$ cat config.mk
export PLATFORM = ihp-sg13g2
export DESIGN_NAME = nrisc_stack
export DESIGN_NICKNAME = d
export VERILOG_FILES = /design/src/rtl/nrisc_pkg.sv /design/src/rtl/nrisc_stack_mem.sv /design/src/rtl/nrisc_stack.sv
export SDC_FILE = /design/constraint.sdc
export NUM_CORES = 1
export LEC_CHECK = 0
export BUFFER_PORTS_ARGS = -buffer_cell sg13g2_buf_2
export CAP_MARGIN = 40
export CORE_MARGIN = 22
export CORE_UTILIZATION = 44
export CTS_CLUSTER_SIZE = 7
export DETAILED_ROUTE_END_ITERATION = 12
export PLACE_DENSITY_LB_ADDON = 0.05
export SETUP_SLACK_MARGIN = 0.1
export SLEW_MARGIN = 20
export SYNTH_ARGS = -nofsm -noshare
export SYNTH_HDL_FRONTEND = slang
export SYNTH_SLANG_ARGS = --single-unit
$ cat constraint.sdc
create_clock -name clk -period 1.1 [get_ports clk]
set_input_delay 0.165 -clock clk [delete_from_list [all_inputs] [get_ports clk]]
set_output_delay 0.165 -clock clk [all_outputs]
set_load 0.02 [all_outputs]
$ cat src/rtl/nrisc_pkg.sv
// Shared constants for the NRISC core: datapath widths and stack operation encoding.
package nrisc_pkg;

    localparam int NRISC_TAM    = 16;
    localparam int NRISC_FLAG_W = 3;

    typedef enum logic [1:0] {
        STK_IDLE = 2'b00,
        STK_PUSH = 2'b01,
        STK_POP  = 2'b10,
        STK_REPL = 2'b11
    } stk_op_e;

endpackage

$ cat src/rtl/nrisc_stack_mem.sv
// Stack storage: DEPTH x W register array, one synchronous write port, one asynchronous read port.
module nrisc_stack_mem #(
    parameter int W     = 19,
    parameter int DEPTH = 8
) (
    input  logic                     clk,
    input  logic                     wr_en,
    input  logic [$clog2(DEPTH)-1:0] wr_addr,
    input  logic [W-1:0]             wr_data,
    input  logic [$clog2(DEPTH)-1:0] rd_addr,
    output logic [W-1:0]             rd_data
);

    logic [W-1:0] mem_q [DEPTH];
    logic [W-1:0] mem_d [DEPTH];

    always_comb begin
        mem_d = mem_q;
        if (wr_en) begin
            mem_d[wr_addr] = wr_data;
        end
    end

    // Contents are deliberately not reset; entries above the pointer are never observed.
    always_ff @(posedge clk) begin
        mem_q <= mem_d;
    end

    assign rd_data = mem_q[rd_addr];

endmodule

$ cat src/rtl/nrisc_stack.sv
// Return-address/flag LIFO for the NRISC core with sticky overflow/underflow status.
// Flag storage per entry is built only when NRISC_STACK_FLAGS_EN is defined.
module nrisc_stack
    import nrisc_pkg::*;
#(
    parameter int TAM    = NRISC_TAM,
    parameter int DEPTH  = 8,
    parameter int FLAG_W = NRISC_FLAG_W
) (
    input  logic                       clk,
    input  logic                       rst,
    input  logic [1:0]                 STACK_ctrl,
    input  logic [TAM-1:0]             STACK_PC_in,
    input  logic [FLAG_W-1:0]          STACK_FLAGS_in,
    output logic [TAM-1:0]             STACK_OUT,
    output logic [FLAG_W-1:0]          STACK_FLAGS,
    output logic [$clog2(DEPTH+1)-1:0] STACK_count,
    output logic                       STACK_full,
    output logic                       STACK_empty,
    output logic                       STACK_ovf,
    output logic                       STACK_unf
);

    localparam int CW = $clog2(DEPTH + 1);
    localparam int AW = $clog2(DEPTH);

`ifdef NRISC_STACK_FLAGS_EN
    localparam int MEM_W = TAM + FLAG_W;
`else
    localparam int MEM_W = TAM;
`endif

    logic [CW-1:0]    count_q, count_d;
    logic             ovf_q, ovf_d;
    logic             unf_q, unf_d;
    logic             full, empty;
    logic [AW-1:0]    top_idx, push_idx;
    logic             wr_en;
    logic [AW-1:0]    wr_addr;
    logic [MEM_W-1:0] wr_data;
    logic [MEM_W-1:0] rd_data;

    assign full     = (count_q == CW'(DEPTH));
    assign empty    = (count_q == '0);
    assign top_idx  = AW'(count_q - CW'(1));
    assign push_idx = AW'(count_q);

`ifdef NRISC_STACK_FLAGS_EN
    assign wr_data = {STACK_PC_in, STACK_FLAGS_in};
`else
    assign wr_data = STACK_PC_in;
    logic unused_flags_in;
    assign unused_flags_in = ^STACK_FLAGS_in;
`endif

    always_comb begin
        count_d = count_q;
        ovf_d   = ovf_q;
        unf_d   = unf_q;
        wr_en   = 1'b0;
        wr_addr = top_idx;
        unique case (stk_op_e'(STACK_ctrl))
            STK_PUSH: begin
                if (full) begin
                    ovf_d = 1'b1;
                end else begin
                    wr_en   = 1'b1;
                    wr_addr = push_idx;
                    count_d = count_q + CW'(1);
                end
            end
            STK_POP: begin
                if (empty) begin
                    unf_d = 1'b1;
                end else begin
                    count_d = count_q - CW'(1);
                end
            end
            STK_REPL: begin
                // Replace on an empty stack degrades to a push so ret-then-call never loses the address.
                wr_en = 1'b1;
                if (empty) begin
                    wr_addr = push_idx;
                    count_d = count_q + CW'(1);
                end
            end
            default: ;
        endcase
        if (rst) begin
            wr_en = 1'b0;
        end
    end

    always_ff @(posedge clk) begin
        if (rst) begin
            count_q <= '0;
            ovf_q   <= 1'b0;
            unf_q   <= 1'b0;
        end else begin
            count_q <= count_d;
            ovf_q   <= ovf_d;
            unf_q   <= unf_d;
        end
    end

    nrisc_stack_mem #(
        .W     (MEM_W),
        .DEPTH (DEPTH)
    ) u_mem (
        .clk     (clk),
        .wr_en   (wr_en),
        .wr_addr (wr_addr),
        .wr_data (wr_data),
        .rd_addr (top_idx),
        .rd_data (rd_data)
    );

`ifdef NRISC_STACK_FLAGS_EN
    assign STACK_OUT   = empty ? '0 : rd_data[MEM_W-1:FLAG_W];
    assign STACK_FLAGS = empty ? '0 : rd_data[FLAG_W-1:0];
`else
    assign STACK_OUT   = empty ? '0 : rd_data;
    assign STACK_FLAGS = '0;
`endif

    assign STACK_count = count_q;
    assign STACK_full  = full;
    assign STACK_empty = empty;
    assign STACK_ovf   = ovf_q;
    assign STACK_unf   = unf_q;

endmodule
* Word level (Yosys, flattened, before mapping)
Index checks and enable logic that the tools add are counted.
** Storage, ports and cells
- Logic and storage cells :: 48
- Output and inout port bits :: 27
- Flip-flop bits (word level) :: 134
** Cells by class
- Eq/ne operators :: 7
- Reduce and logical (&&, ||, !) cells :: 6
- Mux-type cells :: 17
- $lt $le $gt $ge :: 3
- Add/sub/neg operators :: 2
- Bitwise operators :: 2
** Operators with widths (number)
- 128-bit bitwise mux :: 1
- 16-bit two-way mux :: 4
- 16-bit binary-select mux with 3-bit select :: 1
- 16-bit demux with 3-bit select :: 1
- 4-bit two-way mux :: 3
- 4-bit case mux with 3 select lines :: 1
- 4-bit greater-or-equal comparator, second input constant :: 2
- 3-bit inverter with 4-bit output :: 2
- 3-bit two-way mux :: 2
- 2-bit inequality test, second input constant :: 3
- 3-bit case mux with 2 select lines :: 1
- 4-bit by 1-bit adder with 4-bit output, second input constant :: 1
- 2-bit == test, second input constant :: 2
- 4-bit == test, second input constant :: 1
- 4-bit zero test :: 1
- 4-bit by 1-bit less-than comparator with 1-bit output, second input constant :: 1
- 2-bit AND reduction :: 2
- 4-bit AND reduction :: 1
- 4-bit by 1-bit subtractor with 4-bit output, second input constant :: 1
- 3-bit nonzero test :: 1
- 2-bit by 1-bit == test with 1-bit output, second input constant :: 1
- 1-bit two-way mux :: 2
- 1-bit case mux with 2 select lines :: 1
- 1-bit logical AND :: 1

* Depth between registers and ports, before layout
Gate-level depths: netlist of run 1.
- Word-level depth :: 9
- Gate-level depth with buffers :: 10
- Depth with buffers taken out :: 6

* Cells and area by module
A second synthesis of run 1 with hierarchy kept.
** Second synthesis, totals
- Cells, all modules :: 447
- Area, all modules :: 11987.7 um^2
** By module, submodules not included
- nrisc_stack_mem :: seq. area each 6270.6 um^2, area an instance 10888.2 um^2, instances 1, cells each 361
- nrisc_stack :: seq. area each 293.9 um^2, area an instance 1099.5 um^2, instances 1, cells each 86

* Worst setup path after synthesis of run 1
No wires, ideal clock.
- Kind :: flip-flop to flip-flop
- Start point :: register count_q[1] (netlist: STACK_count[1])
- End point :: register u_mem.mem_q[101] (netlist name)
- Arrival :: 1.211 ns
- Buffers on the path :: 3
- Stages on the path, launching flop included :: 9
- Library setup time :: 0.122 ns
- Path slack :: -0.233 ns
- Period minus slack after synthesis :: 1.333 ns
- Data required time :: 0.978 ns
- Cell sequence :: dfrbpq_1 buf_8 or2_2 nor3_2 a221oi_1 nand2_2 buf_8 buf_16 mux2_1
** Between the ends
- Word-level cells in the longest chain between the ends :: 9
- Elaborated cells between the ends (all ways) :: 16
- Those cells by class :: add/sub: 1; order compare: 2; eq/ne: 1; mux: 9; bitwise: 1; reduce/logical: 2
** RTL lines
- from (decl) :: RTL line nrisc_stack.sv:33 : logic [CW-1:0] count_q, count_d;
- from (signal assigned) :: RTL line nrisc_stack.sv:100 : count_q <= count_d;
- 4-bit == test * :: RTL line nrisc_stack.sv:43 : assign full = (count_q == CW'(DEPTH));
- via STACK_full :: RTL line nrisc_stack.sv:18 : output logic STACK_full,
- 3-bit two-way mux :: RTL line nrisc_stack.sv:64 : if (full) begin
- 3-bit case mux with 2 select lines :: RTL line nrisc_stack.sv:62 : unique case (stk_op_e'(STACK_ctrl))
- 3-bit inverter with 4-bit output (not written as such) :: RTL line nrisc_stack_mem.sv:20 : mem_d[wr_addr] = wr_data;
- 4-bit greater-or-equal comparator (not written as such) or 4-bit by 1-bit less-than comparator with 1-bit output (tied branches) :: RTL line nrisc_stack_mem.sv:20
- 1-bit logical AND (not written as such) :: RTL line nrisc_stack_mem.sv:20
- 16-bit two-way mux (not written as such) :: RTL line nrisc_stack_mem.sv:20
- 16-bit demux with 3-bit select :: RTL line nrisc_stack_mem.sv:20
- 128-bit bitwise mux :: RTL line nrisc_stack_mem.sv:20
- to (signal assigned) :: RTL line nrisc_stack_mem.sv:26 : mem_q <= mem_d;
- to (decl) :: RTL line nrisc_stack_mem.sv:14 : logic [W-1:0] mem_q [DEPTH];
Mark *: on every way through the listed nets, which the timed path passes. The rest lies on a longest branch.
A chain may end at the register's enable or synchronous reset.

* Worst setup path in the final report of run 1
- Start point :: register count_q[1] (netlist: STACK_count[1])
- End point :: register u_mem.mem_q[20] (netlist name)
** Between the ends
- Word-level cells in the longest chain between the ends :: 9
- Elaborated cells between the ends (all ways) :: 16
- Those cells by class :: add/sub: 1; order compare: 2; eq/ne: 1; mux: 9; bitwise: 1; reduce/logical: 2
** RTL lines (RTL line)
- 4-bit by 1-bit subtractor with 4-bit output (tied with other cells)
- 3-bit two-way mux (on tied branches) :: nrisc_stack.sv:82, nrisc_stack.sv:64
- 3-bit case mux with 2 select lines :: nrisc_stack.sv:62
- 3-bit inverter with 4-bit output (not written as such) :: nrisc_stack_mem.sv:20
- 4-bit greater-or-equal comparator (not written as such) or 4-bit by 1-bit less-than comparator with 1-bit output (tied branches) :: nrisc_stack_mem.sv:20
- 1-bit logical AND (not written as such) :: nrisc_stack_mem.sv:20
- 16-bit two-way mux (not written as such) :: nrisc_stack_mem.sv:20
- 16-bit demux with 3-bit select :: nrisc_stack_mem.sv:20
- 128-bit bitwise mux :: nrisc_stack_mem.sv:20
Several ways; a longest one is shown, not always the timed one.

==> impl_results.md, run 1 <==
- Simple-Gate Fraction of Synth Area: 0.08447
- Seq/Total Area, Yosys: 0.5390
- Die W: roughly 210 um
- Ys flop type: dfrbpq_1
- Violated checks: fanout limit, setup timing
- Critical Path Source Type: flop
- Initial DRT Pass Iterations: 4
- Sw Ratio: 0.1771
- Worst-path clk slew: 0.03 ns
- Cell total after placement: approximately 770
- Synth cell types: 32
- GRT overflow: 0
- Synth area leader: dfrbpq_1
- Chip height: approximately 210 um
- Total Wirelength: between 20000 and 30000 um
- Yosys warns: 1
- Combinational share of power: 0.118
- Switching power: roughly 2.9 mW
- Tap cells: 0
- Xor/xnor share of the synthesized area: 0.001192
- Core area: 0.02699 mm^2
- Crit-path max FO: 7
- Cell Area, Placed: approximately 0.014 mm^2
- Max Cap Viol: 0
- Critical Path RT: 1.35 ns
- Maximum VDD drop: 8.613 mV
- Fill cells: approximately 1300
- DR WL Metal3: around 11000 um
- Detailed-route via count: a little under 5000
- Final ANT Viol Nets: 0
- Row cnt: 43
- Total GRT Usage: 0.07581
- # port buffers: 43
- Power share of the clock group: 0.377
- Share of layout cells above drive strength 1: 0.2704
- Arrival time of the worst setup path: ~1.9 ns
- Via density: around 5.6
- Crit. End Element: flop
- Tightest Hold Check Type: input pin to flop
- GP Congestion: around 0.50
- Metal2 Wirelength: between 10000 and 15000 um
- Worst-Skew Late Latency: between 0.3 and 0.4 ns
- Final setup violation count: 150
- Worst relative slew slack: 0.9243
- Max Slew Vio Count: 0
- Hold-fix buffers at CTS: 0
- Post-Place Setup Slack: -0.3576 ns
- Internal power: approximately 13 mW
- Unrepaired setup endpoints after global routing: yes
- Initial antenna violation count: 0
- CTS tree: built
- Largest net degree at the start of global routing: 17
- Tightest Pin Transition: approximately 0.19 ns
- Tmin final: 1.665 ns
- Compound-Gate Fraction of Synth Area: 0.05965
- Crit Path Class: flop to flop
- Hold Vio Cnt, Final: 0
- Final Util: 0.6304
- H-tree levels: 5
- Starting density of the core: 0.4512
- Multiplexer share of the synthesized area: 0.2413
- Die ar.: roughly 0.044 mm^2
- Pwr Density: around 960 mW/mm^2
- Main combinational cell family by area after synthesis: multiplexers
- Metal4 WL: about 500 um
- Synthesized cell area: 0.01218 mm^2
- Max frequency: 600.4 MHz
- Post-synth top area share: 0.5390
- Commonest cells after routing, fill and taps aside: mux2_1 (162), tiehi (134), dfrbpq_1 (130)
- DRT iter0 DRCs: between 200 and 250
- Wire per inst: a little under 30 um
- Post-Synthesis Cells: ~550
- First-pass GRT wire length: 37670 um
- Seq pwr share: 0.505
- Pins over their fanout limit: 1
- Mean Syn Cell Area: around 22 um^2
- Drt drc: 0
- Commonest non-fill, non-tap cell in the layout: mux2_1
- Non-Filler Instances: about 860
- Synth area leaders: dfrbpq_1 (54%), mux2_1 (24%), a22oi_1 (2.7%)
- Outcome: complete, but fails checks
- Vias in the first global route: between 5000 and 6000
- Ant diodes: 0
- CTS sink count: between 100 and 150
- Hold_ws: around 0.051 ns
- Area delta synth->final: 39.71%
- Io pins: 50
- CTS root buf: buf_8
- Setup WS post-layout: -0.5654 ns
- # nets final: ~880
- HPWL after DPL: between 15000 and 20000 um
- Period utilization: 1.514
- CTS Buf Count: just under 50
- Clk_skew: 0.004565 ns
- Yosys reg bits: ~130
- Design area: between 0.015 and 0.02 mm^2
- Maximum clock insertion buffer count: 3
- Leakage: roughly 790 nW
==> final timing paths <==
kind / to / from / slack (ns) / depth (start not counted)
worst max register to register: u_mem.mem_q[20] / STACK_count[1] / -0.57 / 13
worst min register to register: STACK_ovf / STACK_ovf / 0.27 / 2
worst max-delay path: u_mem.mem_q[20] / STACK_count[1] / -0.57 / 13
worst min-delay path: u_mem.mem_q[96] / STACK_PC_in[0] / 0.05 / 2
==> state kept, by name, summed over array words and instances (netlist names) <==
name,flops
u_mem.mem_q,128
STACK_count,4
STACK_unf,1
STACK_ovf,1
==> cell usage after synthesis (2+ instances only) <==
master / count
a21oi_1: 7
a221oi_1: 7
a22oi_1: 30
and3_1: 12
buf_1: 31
buf_16: 4
buf_2: 8
buf_4: 5
buf_8: 13
dfrbpq_1: 134
inv_1: 6
mux2_1: 162
nand2_1: 24
nand2_2: 2
nand2b_1: 4
nand3_1: 17
nand3b_1: 3
nor2_1: 22
nor2b_1: 11
nor2b_2: 4
o21ai_1: 26
or2_1: 6
==> power by group through the flow <==
stage	clock network, mW	logic [mW]	registers (mW)
finish	6.18	1.94	8.28
global route	6.48	2.09	8.35
CTS	6.22	1.81	8.28
detailed placement	0	1.54	8.33
global placement	0	1.52	8.30
floorplan	0	1.22	8.20
==> what timing repair did <==
| item | in CTS | in global routing |
|---|---|---|
| gates resized for setup | 109 | 48 |
| setup buffers | 23 | 9 |
| pin swaps | 36 | 27 |
| hold endpoints to repair | 0 | 0 |
| setup endpoints to repair | 151 | 156 |
==> through the flow <==
stage / power (mW) / TNS (ns)
floorplan: 9.422 / -16.79
global placement: 9.824 / -36.25
detailed placement: 9.876 / -38.76
CTS: 16.31 / -47.04
global route: 16.92 / -70.45
finish: 16.39 / -59.12
==> cell families after synthesis <==
kind of cell,count (synthesis)
compound gates,70
mux,162
flops,134
other cells,2
simple gates,112
xor+xnor,1
buf+inv,67
==> critical path, stage by stage (launching register included) <==
cell,delay [ns]
dfrbpq_2,0.19
buf_8,0.08
buf_8,0.07
buf_8,0.07
buf_8,0.07
buf_8,0.07
buf_8,0.07
or4_1,0.19
a221oi_1,0.18
buf_2,0.14
nand2b_1,0.09
buf_8,0.11
buf_16,0.08
mux2_1,0.13
==> cell type report <==
cell class	instances	area, um^2	area share
inverter	6	39.92	0.002346
clock buffer	51	1519	0.08924
timing repair buffer	179	3065	0.1801
sequential	134	6572	0.3862
clock inverter	6	32.66	0.001919
multi-input combinational	345	4795	0.2818
tie	137	994.3	0.05843
==> metal layers <==
layer / up-vias / global-route usage / share of wire
Metal5: - / 0 / 0
Metal4: 0 / 0.0001996 / 0.020
Metal3: 85 / 0.1266 / 0.45
Metal2: 2224 / 0.1823 / 0.53
Metal1: 2523 / - / -
Note: power is estimated with default switching activity, not from simulation.
==> run 2, diff against run 1 <==
--- a/config.mk
+++ b/config.mk
@@ -5,6 +5,7 @@
 export SDC_FILE = /design/constraint.sdc
 export NUM_CORES = 1
 export LEC_CHECK = 0
+export ABC_AREA = 1
 export BUFFER_PORTS_ARGS = -buffer_cell sg13g2_buf_2
 export CAP_MARGIN = 40
 export CORE_MARGIN = 22
==> impl_results.md, run 2 <==
- Outcome: complete, but fails checks
- Violated checks: fanout limit, setup timing
- Post-synth top area share: 0.5071 (-0.03186)
- Synth area leaders: dfrbpq_1 (51%), nand2_1 (14%), nand3_1 (9.4%)
- CTS root buf: buf_8
- Crit Path Class: flop to flop
- Initial antenna violation count: 0 (unchanged)
- Pins over their fanout limit: 1 (unchanged)
- Tmin final: 1.744 ns (+0.07814 ns)
- # port buffers: 43 (unchanged)
- Synth cell types: 26 (-19%)
- FF-to-FF setup slack: -0.64 ns (-0.08 ns)
- Reg-to-reg endpoint: u_mem.mem_q[88]
- Reg-to-Reg Start: STACK_count[0]
- Yosys reg bits: 134 (unchanged)
- Chip height: 215.5 um (+2.4%)
- GRT overflow: 0 (unchanged)
- Worst relative slew slack: 0.9165 (-0.007818)
- Max frequency: 573.5 MHz (-4.5%)
- Tightest Pin Transition: 0.2093 ns (+0.01960 ns)
- Worst-path clk slew: 0.02 ns (about the same)
- Setup TNS: -86.40 ns (-27.28 ns)
- Yosys warns: 1 (unchanged)
- CTS tree: built
- Sw Ratio: 0.2628 (+0.08574)
- Synthesized cell area: 0.01295 mm^2 (+6.3%)
- Ys flop type: dfrbpq_1
- Total GRT Usage: 0.09437 (+0.01856)
- Arrival time of the worst setup path: 2.00 ns (+0.09 ns)
- GP Congestion: 0.4950 (-1.9%)
- Max Slew Vio Count: 0 (unchanged)
- Worst hold stages: 3 (+1)
- Main combinational cell family by area after synthesis: simple AND/OR/NAND/NOR gates
- Critical Path Source Type: flop
- Die W: 215.5 um (+2.4%)
- Top-count cell post-synth: nand2_1
- CTS Buf Count: 49 (unchanged)
- CTS sink count: 134 (unchanged)
- Vias in the first global route: 6994 (+34%)
- Largest net degree at the start of global routing: 17 (unchanged)
- Tap cells: 0 (unchanged)
- Clk_skew: 0.01205 ns (+0.007485 ns)
- Hold Vio Cnt, Final: 0 (unchanged)
- Simple-Gate Fraction of Synth Area: 0.3154 (+0.2309)
- Leakage: 779.3 nW (-1.7%)
- Multiplexer share of the synthesized area: 0 (-0.2413)
- Area delta synth->final: 54.45%
- Hold Crit Start: STACK_PC_in[15]
- Detailed-route via count: 6891 (+43%)
- Switching power: 6.539 mW (+130%)
- Compound-Gate Fraction of Synth Area: 0.08635 (+0.02671)
- Internal power: 18.34 mW (+36%)
- Share of layout cells above drive strength 1: 0.4362 (+0.1658)
- Final ANT Viol Nets: 0 (unchanged)
- H-tree levels: 5 (unchanged)
- Setup WS post-layout: -0.6436 ns (-0.07814 ns)
- Maximum clock insertion buffer count: 3 (unchanged)
- Fill cells: 1359 (+5.5%)
- Combinational share of power: 0.322 (+0.204)
- Register Area: 0.006572 mm^2 (unchanged)
- Total Wirelength: 33310 um (+33%)
- Max reg flops: 128 (unchanged)
- Period utilization: 1.585 (+0.07104)
- Io pins: 50 (unchanged)
- Power share of the clock group: 0.248 (-0.129)
- Drt drc: 0 (unchanged)
- Crit. End Element: flop
- Total design power: 24.88 mW (+52%)
- Multi-input gate area: 0.005955 mm^2 (+24%)
- Wire per inst: 27.41 um (-5.9%)
- Pwr Density: 1244 mW/mm^2 (+29%)
- Commonest non-fill, non-tap cell in the layout: nand2_2
- First-pass GRT wire length: 49120 um (+30%)
- Worst-Skew Late Latency: 0.38 ns (about the same)
- Cell total after placement: 1091 (+42%)
- Xor/xnor share of the synthesized area: 0.002243 (+0.001051)
- Row cnt: 45 (+4.7%)
- Final setup violation count: 152 (+1.3%)
- Hold-fix buffers at CTS: 0 (unchanged)
- Hold_ws: 0.03020 ns (-0.02125 ns)
- Hold-critical path endpoint: u_mem.mem_q[127]
- Mean Syn Cell Area: 15.50 um^2 (-30%)
- Maximum VDD drop: 37.89 mV (+340%)
- HPWL after DPL: 23110 um (+34%)
- Top cell types by occurrence after synthesis: nand2_1 (244), dfrbpq_1 (134), nand3_1 (134), nand2_2 (52), a22oi_1 (46)
- Ant diodes: 0 (unchanged)
- Post-Synthesis Cells: 835 (+52%)
- Critical Path RT: 1.35 ns (about the same)
- Initial DRT Pass Iterations: 6 (+2)
- Via density: 5.672 (+0.71%)
- Max Cap Viol: 0 (unchanged)
- Die ar.: 0.04645 mm^2 (+5.0%)
- Tightest Hold Check Type: input pin to flop
- Crit-path max FO: 6 (-1)
- Reg with most FFs: u_mem.mem_q
- Seq/Total Area, Yosys: 0.5071 (-0.03186)
- # nets final: 1233 (+41%)
- Unrepaired setup endpoints after global routing: yes
- R2R depth: 19 (+6)
- Non-Filler Instances: 1215 (+42%)
- Core area: 0.02915 mm^2 (+8.0%)
- DRT iter0 DRCs: 368 (+57%)
- Commonest cells after routing, fill and taps aside: nand2_2 (222), tiehi (134), nand3_1 (134)
- Synth area leader: dfrbpq_1
- Seq pwr share: 0.430 (-0.075)
- Starting density of the core: 0.4441 (-0.007070)
[run 2: cell types whose count changed in the layout (fill, tap and decap cells not counted), sizes merged, moves of 20 or more]
cell | previous run | this run
a21oi | 7 | 27
buf | 230 | 320
mux2 | 162 | 0
nand2 | 26 | 296
nand3 | 17 | 134
[run 2: power groups by stage]
| stage | Sequential [mW] | Clock [mW] | Combinational (mW) |
|---|---|---|---|
| floorplan | 10.3 | 0 | 3.55 |
| CTS | 10.7 | 6.21 | 6.98 |
| global route | 10.8 | 6.48 | 8.63 |
| global placement | 10.5 | 0 | 5.48 |
| detailed placement | 10.5 | 0 | 5.57 |
| finish | 10.7 | 6.18 | 8.00 |
[run 2: area by class of cell]
| cell class | count | share of cell area |
|---|---|---|
| Clock buffer | 50 | 0.07559 |
| Sequential cell | 134 | 0.3287 |
| Multi-Input combinational cell | 596 | 0.2978 |
| Inverter | 22 | 0.008439 |
| Clock inverter | 6 | 0.001633 |
| Timing Repair Buffer | 270 | 0.2381 |
| Tie cell | 137 | 0.04973 |
[run 2: logic make-up (layout without fill, tap and decap cells)]
kind of cell	Yosys count	after routing
and+or+nand+nor	488	488
AOI/OAI and AO/OA	106	106
DFF	134	134
buffers and inverters	103	348
xor gates and xnor gates	2	2
other	2	137
[run 2: what timing repair did]
action                                  CTS  global route
setup buffers                            43            25
pin swaps                                49            54
endpoints found under the setup margin  154           155
endpoints found under the hold margin     0             0
gates resized for setup                 249           136
[run 2: routing by layer]
layer | vias up | wire length [um] | global-route usage
Metal5 | - | 0 | 0
Metal3 | 220 | 14070 | 0.1468
Metal1 | 3521 | - | -
Metal4 | 0 | 1316 | 0.002141
Metal2 | 3150 | 17920 | 0.2393
[run 2: critical path, stage by stage, from the launching register on]
cell and delay [ns]:
dfrbpq_2 0.19, nor2_2 0.10, buf_2 0.12, nor2_2 0.04, inv_2 0.05, nand2_2 0.07
buf_1 0.09, buf_2 0.08, buf_2 0.08, buf_8 0.07, buf_8 0.07, nand2_2 0.03
nand2b_2 0.07, nor2_2 0.12, buf_1 0.11, nand2_2 0.09, buf_8 0.10, buf_16 0.08
nand2_2 0.03, nand2_2 0.04
[run 2: worst max path at each step]
stage | to | cells past startpoint | slack, ns | startpoint
floorplan | u_mem.mem_q[100] | 12 | -0.27 | STACK_count[0]
global placement | STACK_OUT[10] | 9 | -0.31 | STACK_count[0]
detailed placement | u_mem.mem_q[124] | 11 | -0.31 | STACK_count[0]
CTS | STACK_OUT[14] | 11 | -0.58 | STACK_count[0]
global route | u_mem.mem_q[57] | 17 | -0.75 | STACK_count[0]
finish | u_mem.mem_q[88] | 19 | -0.64 | STACK_count[0]
[run 2: per-stage QoR]
step / utilization / cell area (um^2) / setup slack, ns
global placement: 0.5279 / 15390 / -0.3148
floorplan: - / 14240 / -0.2662
detailed placement: 0.5279 / 15390 / -0.3084
finish: 0.6860 / 19990 / -0.6436
CTS: 0.6474 / 18870 / -0.5784
global route: 0.6860 / 19990 / -0.7453
==> run 3, diff against run 2 <==
--- a/config.mk
+++ b/config.mk
@@ -9,7 +9,7 @@
 export BUFFER_PORTS_ARGS = -buffer_cell sg13g2_buf_2
 export CAP_MARGIN = 40
 export CORE_MARGIN = 22
-export CORE_UTILIZATION = 44
+export CORE_UTILIZATION = 50
 export CTS_CLUSTER_SIZE = 7
 export DETAILED_ROUTE_END_ITERATION = 12
 export PLACE_DENSITY_LB_ADDON = 0.05
==> impl_results.md, run 3 (synthesis results as in run 2) <==
- Outcome: complete, but fails checks
- Violated checks: fanout limit, setup timing
- Commonest cells after routing, fill and taps aside: nand2_2 (228), tiehi (134), nand3_1 (134)
- Max reg flops: 128 (unchanged)
- Maximum clock insertion buffer count: 3 (unchanged)
- Seq pwr share: 0.443 (+0.013)
- Maximum VDD drop: 25.37 mV (-33%)
- # nets final: 1213 (-1.6%)
- Arrival time of the worst setup path: 1.51 ns (-0.49 ns)
- Die W: 204.9 um (-4.9%)
- Sw Ratio: 0.2644 (+0.001615)
- Reg-to-reg endpoint: STACK_count[0]
- Crit-path max FO: 8 (+2)
- Switching power: 6.402 mW (-2.1%)
- Total GRT Usage: 0.1008 (+0.006432)
- Worst-Skew Late Latency: 0.37 ns (about the same)
- Initial antenna violation count: 0 (unchanged)
- GRT overflow: 0 (unchanged)
- Final setup violation count: 152 (unchanged)
- Share of layout cells above drive strength 1: 0.4067 (-0.02952)
- Detailed-route via count: 6894 (+0.044%)
- Combinational share of power: 0.302 (-0.020)
- Cell family with most CP delay: buffers and inverters
- CTS sink count: 134 (unchanged)
- # port buffers: 43 (unchanged)
- Worst relative slew slack: 0.9029 (-0.01366)
- Cell chain of the critical path: nor2_2, buf_2, buf_8, nand2_2, nand2_2, inv_4, buf_1, and2_1, a221oi_1, buf_2
- CTS root buf: buf_8
- FF-to-FF setup slack: -0.57 ns (+0.07 ns)
- Max Slew Vio Count: 0 (unchanged)
- CTS Buf Count: 49 (unchanged)
- CTS tree: built
- Critical Path Source Type: flop
- Row cnt: 42 (-6.7%)
- H-tree levels: 5 (unchanged)
- Clk_skew: 0.005739 ns (-0.006310 ns)
- Most used routing layer: Metal2
- Tmin final: 1.672 ns (-0.07128 ns)
- Cell Area, Placed: 0.01549 mm^2 (+0.66%)
- Max Cap Viol: 0 (unchanged)
- Die ar.: 0.04199 mm^2 (-9.6%)
- Area delta synth->final: 49.00%
- Setup WS post-layout: -0.5723 ns (+0.07128 ns)
- DRT iter0 DRCs: 443 (+20%)
- Pins over their fanout limit: 1 (unchanged)
- Crit path buf inv count: 5 (-5)
- Via density: 5.769 (+1.7%)
- Largest net degree at the start of global routing: 17 (unchanged)
- Max frequency: 598.0 MHz (+4.3%)
- Grt Metal2 use: 0.2476 (+0.008326)
- Total design power: 24.21 mW (-2.7%)
- Power share of the clock group: 0.255 (+0.007)
- Total Wirelength: 32340 um (-2.9%)
- Unrepaired setup endpoints after global routing: yes
- Metal3 Track Usage GR: 0.1591 (+0.01235)
- Drt drc: 0 (unchanged)
- HPWL after DPL: 22360 um (-3.3%)
- Wire per inst: 27.06 um (-1.3%)
- Initial DRT Pass Iterations: 5 (-1)
- First-pass GRT wire length: 48460 um (-1.3%)
- Hold Vio Cnt, Final: 0 (unchanged)
- Pwr Density: 1255 mW/mm^2 (+0.86%)
- Internal power: 17.81 mW (-2.9%)
- Hold-critical path endpoint: u_mem.mem_q[83]
- Core area: 0.02553 mm^2 (-12%)
- Reg with most FFs: u_mem.mem_q
- Chip height: 204.9 um (-4.9%)
- Commonest non-fill, non-tap cell in the layout: nand2_2
- Fill cells: 1043 (-23%)
- Max incr delay on CP: 0.20 ns (about the same)
- Vias in the first global route: 7048 (+0.77%)
- Metal4 Use GR: 0.007180 (+0.005039)
- Hold Crit Start: STACK_PC_in[3]
- Setup TNS: -72.29 ns (+14.12 ns)
- Leakage: 594.6 nW (-24%)
- Starting density of the core: 0.5071 (+0.06297)
- Reg-to-Reg Start: STACK_count[1]
- CP max-delay cell: dfrbpq_2
- Hold_ws: 0.03963 ns (+0.009428 ns)
- Crit. End Element: primary output
- Tightest Pin Transition: 0.2435 ns (+0.03425 ns)
- Period utilization: 1.520 (-0.06480)
- Worst hold stages: 3 (unchanged)
- R2R depth: 17 (-2)
- Tightest Hold Check Type: input pin to flop
- Io pins: 50 (unchanged)
- Hold-fix buffers at CTS: 0 (unchanged)
- Crit Path Class: flop to primary output
- Design area: 0.01929 mm^2 (-3.5%)
- Final ANT Viol Nets: 0 (unchanged)
- Ant diodes: 0 (unchanged)
- GP Congestion: 0.5014 (+1.3%)
- Tap cells: 0 (unchanged)
- Critical Path RT: 0.94 ns (-0.41 ns)
- Worst-path clk slew: 0.03 ns (about the same)
[run 3: changes by cell type in the layout (fill, tap and decap cells not counted), sizes merged]
cell	change
buf	-20
[run 3: what timing repair did]
action                                  4_1_cts  5_1_grt
setup buffers                                38       12
cloned                                        0        0
endpoints found under the setup margin      153      154
resized for setup                           215      100
pin swaps                                    56       41
[run 3: stage by stage]
stage | util | cells | setup WS, ns
2_1_floorplan | - | 970 | -0.2662
3_3_place_gp | 0.6067 | 1089 | -0.2277
6_report | 0.7556 | 1195 | -0.5723
3_5_place_dp | 0.6067 | 1089 | -0.2651
4_1_cts | 0.7326 | 1183 | -0.5287
5_1_grt | 0.7556 | 1195 | -0.6917
[run 3: per-layer routing]
| metal | vias up | routed length, um |
|---|---|---|
| Metal4 | 0 | 1875 |
| Metal5 | - | 0 |
| Metal2 | 3143 | 16660 |
| Metal1 | 3477 | - |
| Metal3 | 274 | 13800 |
[run 3: worst max-delay path by stage]
stage                              start  cells after the start          endpoint  slack, ns
after floorplan           STACK_count[0]                     12  u_mem.mem_q[100]      -0.27
after global placement    STACK_count[0]                     11   u_mem.mem_q[44]      -0.23
after detailed placement  STACK_count[0]                     12  u_mem.mem_q[126]      -0.27
after CTS                 STACK_count[1]                     10     STACK_OUT[15]      -0.53
after global routing      STACK_count[1]                     17    STACK_count[0]      -0.69
final                     STACK_count[1]                     10     STACK_OUT[13]      -0.57
[run 3: worst min-delay path: stages]
cell	delay (ns)
buf_2	0.11
nand3_1	0.07
nand2_1	0.04
[run 3: power groups by stage]
stage          Combinational, mW  Sequential (mW)  Clock, mW
2_1_floorplan               3.55             10.3          0
3_3_place_gp                5.41             10.5          0
3_5_place_dp                5.53             10.6          0
4_1_cts                     6.66             10.7       6.19
5_1_grt                     7.87             10.9       6.42
6_report                    7.31             10.7       6.17
[run 3: final cells by class]
cell class	instances	area, um^2	area share
Sequential cell	134	6570	0.3406
Clock buffer	50	1511	0.07836
Clock inverter	6	32.66	0.001693
Tie cell	137	994.3	0.05155
Multi-Input combinational cell	596	5924	0.3071
Inverter	22	157.9	0.008184
Timing Repair Buffer	250	4099	0.2125
